<file path="src/rtl/serial_pattern_generator.sv">
// Serial bit-pattern transmitter: sends a latched PAT_W-bit pattern MSB-first,
// repeated repeat_cnt times with gap idle cycles between repetitions.
module serial_pattern_generator #(
  parameter int   PAT_W    = 4,
  parameter int   CNT_W    = 8,
  parameter int   GAP_W    = 4,
  parameter logic IDLE_BIT = 1'b1
) (
  input  logic             clk,
  input  logic             rst,
  input  logic             start,
  input  logic             abort,
  input  logic [PAT_W-1:0] pattern,
  input  logic [CNT_W-1:0] repeat_cnt,
  input  logic [GAP_W-1:0] gap,
  output logic             dout,
  output logic             dout_valid,
  output logic             frame_end,
  output logic             busy,
  output logic             done
);

  localparam int IDX_W = (PAT_W > 2) ? $clog2(PAT_W) : 1;
  localparam logic [IDX_W-1:0] IDX_TOP = IDX_W'(PAT_W - 1);

  localparam logic [1:0] S_IDLE = 2'd0;
  localparam logic [1:0] S_SEND = 2'd1;
  localparam logic [1:0] S_GAP  = 2'd2;

  logic [1:0]       state_q, state_d;
  logic [IDX_W-1:0] idx_q, idx_d;
  logic [CNT_W-1:0] reps_left_q, reps_left_d;
  logic [GAP_W-1:0] gap_cnt_q, gap_cnt_d;
  logic [GAP_W-1:0] gap_len_q, gap_len_d;
  logic [PAT_W-1:0] pat_q, pat_d;
  logic             dout_q, dout_d;
  logic             valid_q, valid_d;
  logic             frame_end_q, frame_end_d;
  logic             busy_q, busy_d;
  logic             done_q, done_d;

  // Outputs are derived from the next state so they register alongside it:
  // the cycle after a state is entered shows exactly that state's outputs.
  always_comb begin
    state_d     = state_q;
    idx_d       = idx_q;
    reps_left_d = reps_left_q;
    gap_cnt_d   = gap_cnt_q;
    gap_len_d   = gap_len_q;
    pat_d       = pat_q;
    done_d      = 1'b0;

    case (state_q)
      S_IDLE: begin
        if (start && (repeat_cnt != '0)) begin
          state_d     = S_SEND;
          idx_d       = IDX_TOP;
          reps_left_d = repeat_cnt;
          pat_d       = pattern;
          gap_len_d   = gap;
        end
      end
      S_SEND: begin
        if (abort) begin
          state_d = S_IDLE;
        end else if (idx_q == '0) begin
          if (reps_left_q == CNT_W'(1)) begin
            state_d = S_IDLE;
            done_d  = 1'b1;
          end else begin
            reps_left_d = reps_left_q - CNT_W'(1);
            idx_d       = IDX_TOP;
            if (gap_len_q != '0) begin
              state_d   = S_GAP;
              gap_cnt_d = gap_len_q;
            end
          end
        end else begin
          idx_d = idx_q - IDX_W'(1);
        end
      end
      S_GAP: begin
        if (abort) begin
          state_d = S_IDLE;
        end else if (gap_cnt_q == GAP_W'(1)) begin
          state_d = S_SEND;
        end else begin
          gap_cnt_d = gap_cnt_q - GAP_W'(1);
        end
      end
      default: state_d = S_IDLE;
    endcase

    valid_d     = (state_d == S_SEND);
    busy_d      = (state_d != S_IDLE);
    dout_d      = valid_d ? pat_d[idx_d] : IDLE_BIT;
    frame_end_d = valid_d && (idx_d == '0);
  end

  always_ff @(posedge clk) begin
    if (rst) begin
      state_q     <= S_IDLE;
      idx_q       <= '0;
      reps_left_q <= '0;
      gap_cnt_q   <= '0;
      gap_len_q   <= '0;
      pat_q       <= '0;
      dout_q      <= IDLE_BIT;
      valid_q     <= 1'b0;
      frame_end_q <= 1'b0;
      busy_q      <= 1'b0;
      done_q      <= 1'b0;
    end else begin
      state_q     <= state_d;
      idx_q       <= idx_d;
      reps_left_q <= reps_left_d;
      gap_cnt_q   <= gap_cnt_d;
      gap_len_q   <= gap_len_d;
      pat_q       <= pat_d;
      dout_q      <= dout_d;
      valid_q     <= valid_d;
      frame_end_q <= frame_end_d;
      busy_q      <= busy_d;
      done_q      <= done_d;
    end
  end

  assign dout       = dout_q;
  assign dout_valid = valid_q;
  assign frame_end  = frame_end_q;
  assign busy       = busy_q;
  assign done       = done_q;

endmodule

</file>
<file path="config.mk">
export PLATFORM = asap7
export DESIGN_NAME = serial_pattern_generator
export DESIGN_NICKNAME = d
export VERILOG_FILES = /design/src/rtl/serial_pattern_generator.sv
export SDC_FILE = /design/constraint.sdc
export NUM_CORES = 1
export LEC_CHECK = 0
export BUFFER_PORTS_ARGS = -buffer_cell BUFx2_ASAP7_75t_R
export CORE_ASPECT_RATIO = 1.4
export CORE_MARGIN = 2
export CORE_UTILIZATION = 52
export CORNER = TC
export DETAILED_ROUTE_END_ITERATION = 8
export PLACE_DENSITY_LB_ADDON = 0.3
export SLEW_MARGIN = 40
export SYNTH_ARGS = -nofsm -noshare
export SYNTH_HDL_FRONTEND = slang
export SYNTH_SLANG_ARGS = --single-unit
</file>
<file path="constraint.sdc">
# times in ps, capacitances in fF
create_clock -name clk -period 275 [get_ports clk]
set_clock_uncertainty 5 [all_clocks]
set_input_delay 13.75 -clock clk [delete_from_list [all_inputs] [get_ports clk]]
set_output_delay 13.75 -clock clk [all_outputs]
set_load 2 [all_outputs]
</file>
Yosys cells after proc, flatten, opt, wreduce, memory -nomap -nowiden
Cells that the tools add are included.
Storage, ports and cells
  register bits after elaboration: 29
  bits in latches: 0
  bits in writable memories: 0
  ROM bits: 0
  bits of input ports: 20
  output and inout port bits: 5
  memories kept: 0
Cells by class
  add/sub/neg operators: 3
  $mul: 0
  div/mod/pow operators: 0
  order comparisons: 1
  equal/unequal tests: 12
  shift-type cells: 0
  multiplexer cells: 30
  bitwise gates (word level): 3
  reductions and logical operators: 15
Operator list (number)
  4-bit 2-to-1 mux: 8
  8-bit 2-to-1 mux: 4
  2-bit 2-to-1 mux: 11
  8-bit case mux with 2 select lines: 1
  2-bit != test, second input constant: 7
  8-bit by 1-bit == test with 1-bit output, second input constant: 1
  4-bit case mux with 2 select lines: 1
  8-bit nonzero test: 1
  8-bit by 1-bit subtractor with 8-bit output, second input constant: 1
  7-bit AND reduction: 1
  2-bit zero test: 3
  2-bit case mux with 3 select lines: 1
  2-bit nonzero test: 3
  5-bit AND reduction: 1
  2-bit by 1-bit == test with 1-bit output, second input constant: 2
  4-bit by 1-bit == test with 1-bit output, second input constant: 1
  2-bit case mux with 2 select lines: 1
  4-bit nonzero test: 1
  4-bit OR reduction: 1
  4-bit by 1-bit subtractor with 4-bit output, second input constant: 1
  2-bit by 3-bit less-than comparator with 1-bit output, second input constant: 1
  1-bit NOT: 3
  1-bit binary-select mux with 2-bit select: 1
  2-bit == test, second input constant: 1
  5 further kinds: 7

Longest topological paths before layout
Gate-level depths: netlist (run 1).
  depth in word-level cells: 9
  gate-level depth with buffers: 9
  depth with buffers taken out: 6

Worst setup path before layout (run 1)
OpenSTA, ideal clock, no wires.
  path type: reg2reg
  start point: register reps_left_q[4]
  end point: register dout_q, in the netlist dout
  setup time: 17.9 ps
  arrival time: 258.0 ps
  required time: 252.1 ps
  path slack: -5.9 ps
  stages on the path, launching flop included: 7
  period minus slack after synthesis: 280.9 ps
  cells stage by stage: DFFHQNx1 -> AND4x1 -> AND4x1 -> OA21x2 -> OA21x2 -> OA211x2 -> OR4x1
Between the ends
  longest elaborated chain between the ends: 8
  elaborated cells between the ends (all ways): 14
  classes of those cells: 2 x eq/ne; 10 x mux; 1 x bitwise; 1 x reduce/logical
Ends and longest elaborated chain
  start, declared: line 32  | logic [CNT_W-1:0] reps_left_q, reps_left_d;
  start signal, assigned: line 116  | reps_left_q <= reps_left_d;
  8-bit by 1-bit == test with 1-bit output (*): line 67  | if (reps_left_q == CNT_W'(1)) begin
  2-bit 2-to-1 mux: line 67
  2-bit 2-to-1 mux: line 66  | end else if (idx_q == '0) begin
  2-bit 2-to-1 mux: line 64  | if (abort) begin
  2-bit case mux with 3 select lines: line 53  | case (state_q)
  2-bit by 1-bit == test with 1-bit output: line 94  | valid_d = (state_d == S_SEND);
  1-bit NOT (no source line)
  2-bit OR reduction (no source line)
  end signal, assigned: line 120  | dout_q <= dout_d;
  end, declared: line 36  | logic dout_q, dout_d;
Mark *: on every way between the ends. The rest lies on a longest branch, timed or not. The select of a mux whose other input is x is not followed.
A chain may end at the register's enable or synchronous reset.

Worst setup path in the final report (run 1)
  start point: register state_q[1]
  end point: register dout_q, in the netlist dout
Between the ends
  longest elaborated chain between the ends: 8
  elaborated cells between the ends (all ways): 18
  classes of those cells: 3 x eq/ne; 12 x mux; 1 x bitwise; 2 x reduce/logical
Ends and longest elaborated chain
  start, declared: line 30  | logic [1:0] state_q, state_d;
  start signal, assigned: line 114  | state_q <= state_d;
  2-bit 2-to-1 mux: line 73  | if (gap_len_q != '0) begin
  2-bit 2-to-1 mux: line 67
  2-bit 2-to-1 mux: line 66
  2-bit 2-to-1 mux: line 64
  2-bit case mux with 3 select lines: line 53
  2-bit by 1-bit == test with 1-bit output: line 94
  1-bit NOT (no source line)
  2-bit OR reduction (no source line)
Parallel ways exist; a longest one is shown, timed or not. The select of a mux whose other input is x is not followed.

==> results of run 1 <==
[power breakdown]
| group | internal, mW | total, mW | switching (mW) |
|---|---|---|---|
| registers | 0.134 | 0.142 | 0.00761 |
| logic | 0.0618 | 0.118 | 0.0562 |
| clock network | 0.0130 | 0.0516 | 0.0385 |
| total | 0.209 | 0.311 | 0.102 |
[state kept, by name, summed over array words and instances (netlist names), 2 cells and up]
name / flops
reps_left_q: 8
pat_q: 4
gap_cnt_q: 4
idx_q: 2
gap_len_q: 4
[placed cells by master (no fill, tap or decap), drive strengths merged]
cell type	instances
AND2	8
OR4	4
NAND3	4
OR5	2
NAND2	19
INV	19
AND3	13
OA221	1
OR3	6
NOR3	1
NOR2	6
AND5	1
OAI21	3
OA21	9
AOI221	1
OR2	4
AND4	5
AO22	3
AOI211	1
DFFHQN	28
BUF	79
AO21	22
OA211	6
AOI21	12
OA22	1
[cell families (layout without fill, tap and decap cells)]
logic type / after synthesis / count (layout) / synth area share [%]
flops: 28 / 28 / 35.0
simple gates: 73 / 73 / 30.4
compound gates: 59 / 59 / 27.6
buf+inv: 27 / 98 / 7.05
[worst max-delay path, stage by stage, from the launching register on]
cell and delay [ps]:
DFFHQNx1 67, BUFx6f 24, INVx4 8, OR5x1 50, OA21x2 28, OA21x2 22, OA211x2 39, OR4x1 36
[area by class of cell]
type | instances | share of cell area, %
Clock buffer | 3 | 0.707
Clock inverter | 1 | 0.236
Inverter | 18 | 2.83
Multi-Input combinational cell | 132 | 44.1
Sequential cell | 28 | 26.4
Tap cell | 56 | 5.28
Timing Repair Buffer | 76 | 20.5
[how the worst min path moves through the flow]
stage / from / slack (ps) / endpoint / cells after the start
CTS: abort / 0.2 / state_q[1]$_SDFF_PP0_ / 3
global placement: gap[3] / 44 / gap_len_q[3]$_SDFFE_PP0P_ / 2
floorplan: gap[0] / 28 / gap_len_q[0]$_SDFFE_PP0P_ / 1
finish: abort / 2 / state_q[1]$_SDFF_PP0_ / 3
global route: pattern[1] / 0.7 / pat_q[1]$_SDFF_PP0_ / 4
detailed placement: gap[2] / 45 / gap_len_q[2]$_SDFFE_PP0P_ / 2
[repair_timing]
action                                  CTS  global route
pin swaps                                 9             6
setup buffers                             4             5
endpoints found under the setup margin    6            11
endpoints found under the hold margin    18             0
gates resized for setup                   0             2
cloned                                    0             0
hold buffers                             22             0
[layer usage]
layer | share of wire (%) | global-route usage, % | vias to the layer above
M1 | - | - | 799
M2 | 36 | 10.9 | 1059
M3 | 56 | 12.6 | 99
M4 | 7.2 | 1.77 | 13
M5 | 1.2 | 0.967 | 0
M6 | 0 | 0 | 0
M7 | 0 | 0 | -
==> metrics, run 1 <==
prevailing post-synth register cell=DFFHQNx1; Final setup viols=1; crit share post-route=100%; max_cap viols=0; M3 WL=280 um; H-tree depth=1; CP endpoint kind=register; Die ar.=~120 um^2; Final WS setup=-0.406 ps; Clk pin slew, worst setup/hold paths=between 40 and 50 ps; die width=between 9 and 10 um; CTS root buf=BUFx2; worst path required time=roughly 330 ps; dpl cells=roughly 280; # diodes=0; Leak Pwr=27.4 nW; top cell type's share of synthesized area=35.0%; FF+latch area=between 8 and 9 um^2; gpl congestion=approximately 0.51; Post-DP Area=~28 um^2; min cycle time layout=275 ps; Synth area leaders=DFFHQNx1, AO21x1, NAND2x1; # DRC=0; Skew-Pair Late Insertion Delay=around 54 ps; TritonCTS Buffers=3; worst hold-check slack=around 1.9 ps; clk sinks=28; max-slew violation count=0; TritonCTS clock tree=done; final hold vios=0; Mapped Cells=about 190; PD cells=roughly 10000 nW/um^2; number of I/O pins=25; Synth Warn #=1; Hold Path Class=primary input to register; first-pass GRT wire length=827 um; Initial DRC Count=between 50 and 60; Total Power=between 300 and 400 uW; post-layout util=73.5%; share of cells above drive strength 1=between 40 and 50%; Core Box Area=between 40 and 50 um^2; peak fanout along the critical path=5; Layout fillers=~210; reg2reg end=dout$_SDFF_PP1_; chip height=~12 um; Final Instance Area=30.9 um^2; Detailed Routing Iterations Pass 1=2; Multi-input gate area=~14 um^2; Yosys cell types=28; IO buf count=24; Achievable Freq=around 3600 MHz; DR vias=between 1500 and 2000; Worst R2R Setup Slack=-0.4 ps; critical path class=register to register; Vias/cell=about 6.3; critical path startpoint=state_q[1]$_SDFF_PP0_; Seq/Total Area, Yosys=a little over a third; dpl ws=between 0.1 and 0.15 ps; WL M2=approximately 180 um; DR WL M4=between 30 and 40 um; Synth Cell Area=about 23 um^2; Async SR Flop Fraction=0%; final non-filler cell total=314; Setup TNS Final=-0.406 ps; critical path arrival=between 300 and 400 ps; Yosys top cell by area=DFFHQNx1; vias in the first global route=~1800; RSZ-0062 raised after global routing=yes; DP HPWL=380 um; R2R depth=7; outcome=complete, but fails checks; Slew HR=roughly 73%; wire per inst=1.60 um; total gr overflow=0; most frequent cell after synthesis=DFFHQNx1; Worst setup SP type=register; ANT nets after route=0; Setup crit end=dout$_SDFF_PP1_; #FFs+latches synth=28; Clock Tree Buf Depth=2; Area Growth Syn to Fin=32.4%; worst r2r src=state_q[1]$_SDFF_PP0_; Synth top cells by count=DFFHQNx1, AO21x1, NAND2x1; largest net degree at the start of global routing=18; post-synth net total=roughly 210; Tightest Pin Transition=about 86 ps; Routed WL=~500 um; Initial Util=55.5%; failing checks=negative setup slack; syn avg cell area=about 0.12 um^2; worst vdd ir=around 4600 uV; Core Rows=28; gr usage total=5.50%; Final #Nets=279
Power figures use the tool's default switching activity.
==> run 2: changes to the inputs <==
- ABC_AREA: not set -> 1
==> metrics, run 2 <==
outcome=completed (was complete, but fails checks); Min-Delay Startpoint=repeat_cnt[5] (was abort); Async SR Flop Fraction=0% (unchanged); critical path class=register to register (unchanged); max_cap viols=0 (unchanged); gpl congestion=0.519 (was 0.513); DR vias=1949 (was 1970); worst hold-check slack=2.19 ps (was 1.87 ps); cell family with most CP delay=flip-flops (was compound AO/OA/AOI/OAI gates); clk sinks=28 (unchanged); Initial DRC Count=38 (was 57); most frequent cells in the layout=BUFx2, NOR2x1, NAND2x1 (was BUFx2, DFFHQNx1, BUFx3); Hold Path Sink=reps_left_q[5]$_SDFFE_PP0P_ (was state_q[1]$_SDFF_PP0_); most frequent cell after synthesis=NOR2x1 (was DFFHQNx1); share of cells above drive strength 1=41.5% (was 44.6%); Synth top cells by count=NOR2x1, NAND2x1, DFFHQNx1 (was DFFHQNx1, AO21x1, NAND2x1); Detailed Routing Iterations Pass 1=2 (unchanged); Die ar.=122 um^2 (was 115 um^2); post-layout util=69.8% (was 73.5%); Synth Warn #=1 (unchanged); #FFs+latches synth=28 (unchanged); chip height=12.3 um (was 11.9 um); H-tree depth=1 (unchanged); most common library cell in the layout ignoring fill and taps=BUFx2 (unchanged); DP HPWL=380 um (about the same); gr usage total=4.91% (was 5.50%); Leak Pwr=27.7 nW (was 27.4 nW); total gr overflow=0 (unchanged); Vias/cell=5.67 (was 6.27); R2R depth=8 (was 7); slowest cell on the critical path=DFFHQNx2 (was DFFHQNx1); CP endpoint kind=register (unchanged); worst path cell trace=BUFx6f -> NAND3x2 -> INVx3 -> OAI21x1 -> NAND2x2 -> BUFx4f -> AO21x1 -> AOI21x1 (was BUFx6f -> INVx4 -> OR5x1 -> OA21x2 -> OA21x2 -> OA211x2 -> OR4x1); final hold vios=0 (unchanged); top cell type's share of synthesized area=31.7% (was 35.0%); wire per inst=1.41 um (was 1.60 um); Hold Path Class=primary input to register (unchanged); max-slew violation count=0 (unchanged); Slew HR=73.1% (about the same); Clk pin slew, worst setup/hold paths=53 ps (was 50 ps); Skew-Pair Late Insertion Delay=54 ps (about the same); critical path arrival=299 ps (was 328 ps); TritonCTS Buffers=3 (unchanged); Tightest Pin Transition=86.0 ps (was 86.2 ps); worst r2r src=dout_valid$_SDFF_PP0_ (was state_q[1]$_SDFF_PP0_); min cycle time layout=267 ps (was 275 ps); Core Rows=30 (was 28); worst vdd ir=7640 uV (was 4580 uV); CTS root buf=BUFx2 (unchanged); Synth area leaders=DFFHQNx1, NOR2x1, NAND2x1 (was DFFHQNx1, AO21x1, NAND2x1); Largest register FFs=8 (unchanged); Worst setup SP type=register (unchanged); Routed WL=486 um (was 501 um); crit share post-route=97.2% (was 100%); Synth Cell Area=25.7 um^2 (was 23.4 um^2); post-synth net total=233 (was 207); Mapped Cells=213 (was 187); # DRC=0 (unchanged); Seq/Total Area, Yosys=31.7% (was 35.0%); first-pass GRT wire length=810 um (was 827 um); ANT nets after route=0 (unchanged); # diodes=0 (unchanged); PD cells=10200 nW/um^2 (was 10100 nW/um^2); Core Box Area=47.7 um^2 (was 42.0 um^2); Clock Tree Buf Depth=2 (unchanged); register with the most flip-flops=reps_left_q (unchanged); Initial Util=53.9% (was 55.5%); Min-Delay Path Depth=5 (was 3); reg2reg end=reps_left_q[4]$_SDFFE_PP0P_ (was dout$_SDFF_PP1_); TritonCTS clock tree=done (unchanged); IO buf count=24 (unchanged); syn avg cell area=0.121 um^2 (was 0.125 um^2); Final setup viols=0 (was 1); Yosys top cell by area=DFFHQNx1 (unchanged); Final #Nets=305 (was 279); worst path required time=306 ps (was 328 ps); vias in the first global route=1895 (was 1829); peak fanout along the critical path=6 (was 5); Yosys cell types=28 (unchanged); Max stage delay on crit path=81 ps (was 67 ps); Worst R2R Setup Slack=8 ps (was -0.4 ps); Buf+Inv Stages, Crit Path=3 (was 2); RSZ-0062 raised after global routing=yes (unchanged); Area Growth Syn to Fin=29.4% (was 32.4%); number of I/O pins=25 (unchanged); largest net degree at the start of global routing=17 (was 18); Achievable Freq=3740 MHz (was 3630 MHz); prevailing post-synth register cell=DFFHQNx1 (unchanged); die width=9.94 um (was 9.66 um)
run 2: worst register-to-register path: cells and delay by family (launching register included):
family	cells	stage delay, ps
compound gates	3	54
buf+inv	3	67
flops	1	81
simple gates	2	43
run 2: worst max-delay path by stage:
stage,start,slack [ps],cells after the start,end
after floorplan,reps_left_q[3]$_SDFFE_PP0P_,5,8,reps_left_q[5]$_SDFFE_PP0P_
after global placement,state_q[1]$_SDFF_PP0_,10,10,dout$_SDFF_PP1_
after detailed placement,state_q[1]$_SDFF_PP0_,5,10,dout$_SDFF_PP1_
after CTS,state_q[1]$_SDFF_PP0_,5,7,reps_left_q[4]$_SDFFE_PP0P_
after global routing,dout_valid$_SDFF_PP0_,-0.9,8,reps_left_q[4]$_SDFFE_PP0P_
final,dout_valid$_SDFF_PP0_,8,8,reps_left_q[4]$_SDFFE_PP0P_
run 2: area by class of cell:
cell class	instances	area, um^2
multi-input combinational	160	16.1
fill	283	14.4
sequential	28	8.19
timing repair buffer	72	5.88
tap	60	1.75
inverter	20	1.04
clock buffer	3	0.219
clock inverter	1	0.0729
run 2: logic make-up after synthesis:
logic type / share of synthesized area [%]
buf+inv: 5.95
flops: 31.7
simple gates: 33.8
xor+xnor: 3.74
compound gates: 24.7
run 2: what timing repair did:
item                                   4_1_cts  5_1_grt
setup buffers                                1        6
pin swaps                                    0        2
endpoints found under the hold margin       17        0
gates resized for setup                      1        3
setup endpoints to repair                    3        7
hold buffers                                23        0
run 2: stage by stage:
step	instances	area [um^2]	setup slack (ps)	power (mW)	setup TNS, ps
2_1_floorplan	213	25.8	4.93	0.253	0
3_3_place_gp	310	30.4	10.4	0.279	0
3_5_place_dp	310	30.4	4.73	0.280	0
4_1_cts	338	32.6	4.71	0.333	0
5_1_grt	344	33.3	-0.876	0.350	-1.19
6_report	344	33.3	7.75	0.339	0
run 2: metal layers:
| layer | track usage, % | up-vias | wire, um |
|---|---|---|---|
| M5 | 1.27 | 0 | 14 |
| M2 | 9.66 | 1042 | 177 |
| M3 | 11.3 | 65 | 264 |
| M7 | 0 | - | 0 |
| M6 | 0 | 0 | 0 |
| M4 | 1.32 | 12 | 29 |
| M1 | - | 830 | - |
run 2: power by group:
part / switching [mW] / total, mW / internal (mW)
clock: 0.0377 / 0.0507 / 0.0130
sequential: 0.00952 / 0.145 / 0.136
combinational: 0.0733 / 0.142 / 0.0691
==> run 3: changes to the inputs <==
- ABC_AREA: 1 -> not set
- GPL_TIMING_DRIVEN: not set -> 0
==> metrics, run 3 (same netlist as run 1, synthesis figures left out) <==
gr usage total=5.15% (was 4.91%); CP endpoint kind=register (unchanged); crit share post-route=101% (was 97.2%); R2R depth=7 (was 8); worst vdd ir=5650 uV (was 7640 uV); Final Instance Area=29.3 um^2 (was 33.3 um^2); gpl congestion=0.502 (was 0.519); sequential group share of total power=47.6% (was 43.0%); most common library cell in the layout ignoring fill and taps=BUFx2 (unchanged); Worst setup SP type=register (unchanged); Achievable Freq=3600 MHz (was 3740 MHz); DR vias=1865 (was 1949); peak fanout along the critical path=10 (was 6); Final setup viols=4 (was 0); outcome=complete, but fails checks (was completed); Net Sw Frac=32.9% (was 35.6%); share of cells above drive strength 1=40.5% (was 41.5%); die width=9.66 um (was 9.94 um); CTS root buf=BUFx2 (unchanged); Clock Tree Buf Depth=2 (unchanged); number of I/O pins=25 (unchanged); failing checks=negative setup slack; Min-Delay Path Depth=3 (was 5); P_sw=98.5 uW (was 120 uW); total gr overflow=0 (unchanged); H-tree depth=1 (unchanged); PD cells=10200 nW/um^2 (about the same); DP HPWL=365 um (was 380 um); most frequent cells in the layout=BUFx2, DFFHQNx1, AO21x1 (was BUFx2, NOR2x1, NAND2x1); Vias/cell=6.26 (was 5.67); Detailed Routing Iterations Pass 1=4 (was 2); Skew-Pair Late Insertion Delay=53 ps (was 54 ps); # diodes=0 (unchanged); wire per inst=1.61 um (was 1.41 um); first-pass GRT wire length=788 um (was 810 um); Comb pwr share=35.6% (was 42.1%); Die ar.=115 um^2 (was 122 um^2); chip height=11.9 um (was 12.3 um); Largest register FFs=8 (unchanged); Core Box Area=42.0 um^2 (was 47.7 um^2); min cycle time layout=278 ps (was 267 ps); Area Growth Syn to Fin=25.7% (was 29.4%); Initial DRC Count=40 (was 38); TritonCTS Buffers=3 (unchanged); vias in the first global route=1782 (was 1895); clk sinks=28 (unchanged); ANT nets after route=0 (unchanged); worst path required time=330 ps (was 306 ps); dpl ws=-17.1 ps (was 4.73 ps); # DRC=0 (unchanged); Clk pin slew, worst setup/hold paths=49 ps (was 53 ps); Leak Pwr=24.3 nW (was 27.7 nW); critical path arrival=333 ps (was 299 ps); TritonCTS clock tree=done (unchanged); Hold Path Class=primary input to register (unchanged); Initial Util=55.5% (was 53.9%); Core Rows=28 (was 30); max_cap viols=0 (unchanged); final hold vios=0 (unchanged); Tightest Pin Transition=68.8 ps (was 86.0 ps); largest net degree at the start of global routing=17 (unchanged); RSZ-0062 raised after global routing=yes (unchanged); Final #Nets=263 (was 305); clock power share=16.8% (was 15.0%); internal power=201 uW (was 218 uW); Routed WL=480 um (was 486 um); IO buf count=23 (was 24); Post-DP Area=26.7 um^2 (was 30.4 um^2); Final WS setup=-2.86 ps (was 7.75 ps); max-slew violation count=0 (unchanged); Slew HR=78.5% (was 73.1%); register with the most flip-flops=reps_left_q (unchanged); critical path class=register to register (unchanged); worst hold-check slack=2.87 ps (was 2.19 ps)
==> run 3: cell count changes in the layout (fill, tap and decap cells not counted), moves of 5 or more <==
cell / delta
NOR2x1: -29
NAND2x1: -14
BUFx3: -13
OAI21x1: -11
AND3x1: +10
OR3x1: +5
==> run 3: area by class of cell <==
cell class / instances / area [um^2]
Buffer: 9 / 0.991
Clock buffer: 3 / 0.219
Clock inverter: 1 / 0.0729
Fill cell: 213 / 12.7
Inverter: 18 / 0.875
Multi-Input combinational cell: 132 / 13.6
Sequential cell: 28 / 8.16
Tap cell: 56 / 1.63
Timing Repair Buffer: 51 / 3.82
==> run 3: critical path: stages (launching register included) <==
cell	delay, ps
DFFHQNx1	63
BUFx6f	26
INVx4	13
OR5x1	44
OA21x2	30
OA21x2	24
OA211x2	40
OR4x1	36
==> run 3: path summary, 6_finish.rpt <==
check	start	to	slack, ps
worst max register to register	state_q[1]$_SDFF_PP0_	dout$_SDFF_PP1_	-3
worst min-delay path	abort	state_q[1]$_SDFF_PP0_	3
worst min register to register	reps_left_q[6]$_SDFFE_PP0P_	reps_left_q[6]$_SDFFE_PP0P_	61
worst max-delay path	state_q[1]$_SDFF_PP0_	dout$_SDFF_PP1_	-3
==> run 3: stage by stage <==
stage                     TNS, ps  util [%]  total power [mW]  instances
after floorplan            -0.601         -             0.226        187
after global placement      -68.2      63.5             0.240        266
after detailed placement    -94.4      63.5             0.242        266
after CTS                  -0.486      68.8             0.296        295
after global routing        -32.1      69.8             0.309        298
final                       -7.50      69.8             0.299        298
==> run 3: per-layer routing <==
layer | part of all wire [%] | vias to the layer above | global-route usage (%) | routed length [um]
M7 | 0 | - | 0 | 0
M6 | 0 | 0 | 0 | 0
M5 | 1.3 | 0 | 0.860 | 6
M4 | 8.5 | 11 | 1.91 | 41
M3 | 55 | 76 | 12.3 | 266
M2 | 35 | 1011 | 9.40 | 166
M1 | - | 767 | - | -
==> run 3: timing repair <==
item / CTS / global route
setup buffers: 5 / 2
setup endpoints to repair: 12 / 10
hold buffers: 20 / 1
resized for setup: 3 / 4
endpoints found under the hold margin: 21 / 2
pin swaps: 5 / 6
==> run 3: power groups by stage <==
| stage | Sequential [mW] | Combinational (mW) | Clock [mW] |
|---|---|---|---|
| floorplan | 0.147 | 0.0787 | 0 |
| global placement | 0.148 | 0.0918 | 0 |
| detailed placement | 0.149 | 0.0931 | 0 |
| CTS | 0.143 | 0.103 | 0.0505 |
| global route | 0.144 | 0.111 | 0.0542 |
| finish | 0.143 | 0.107 | 0.0502 |
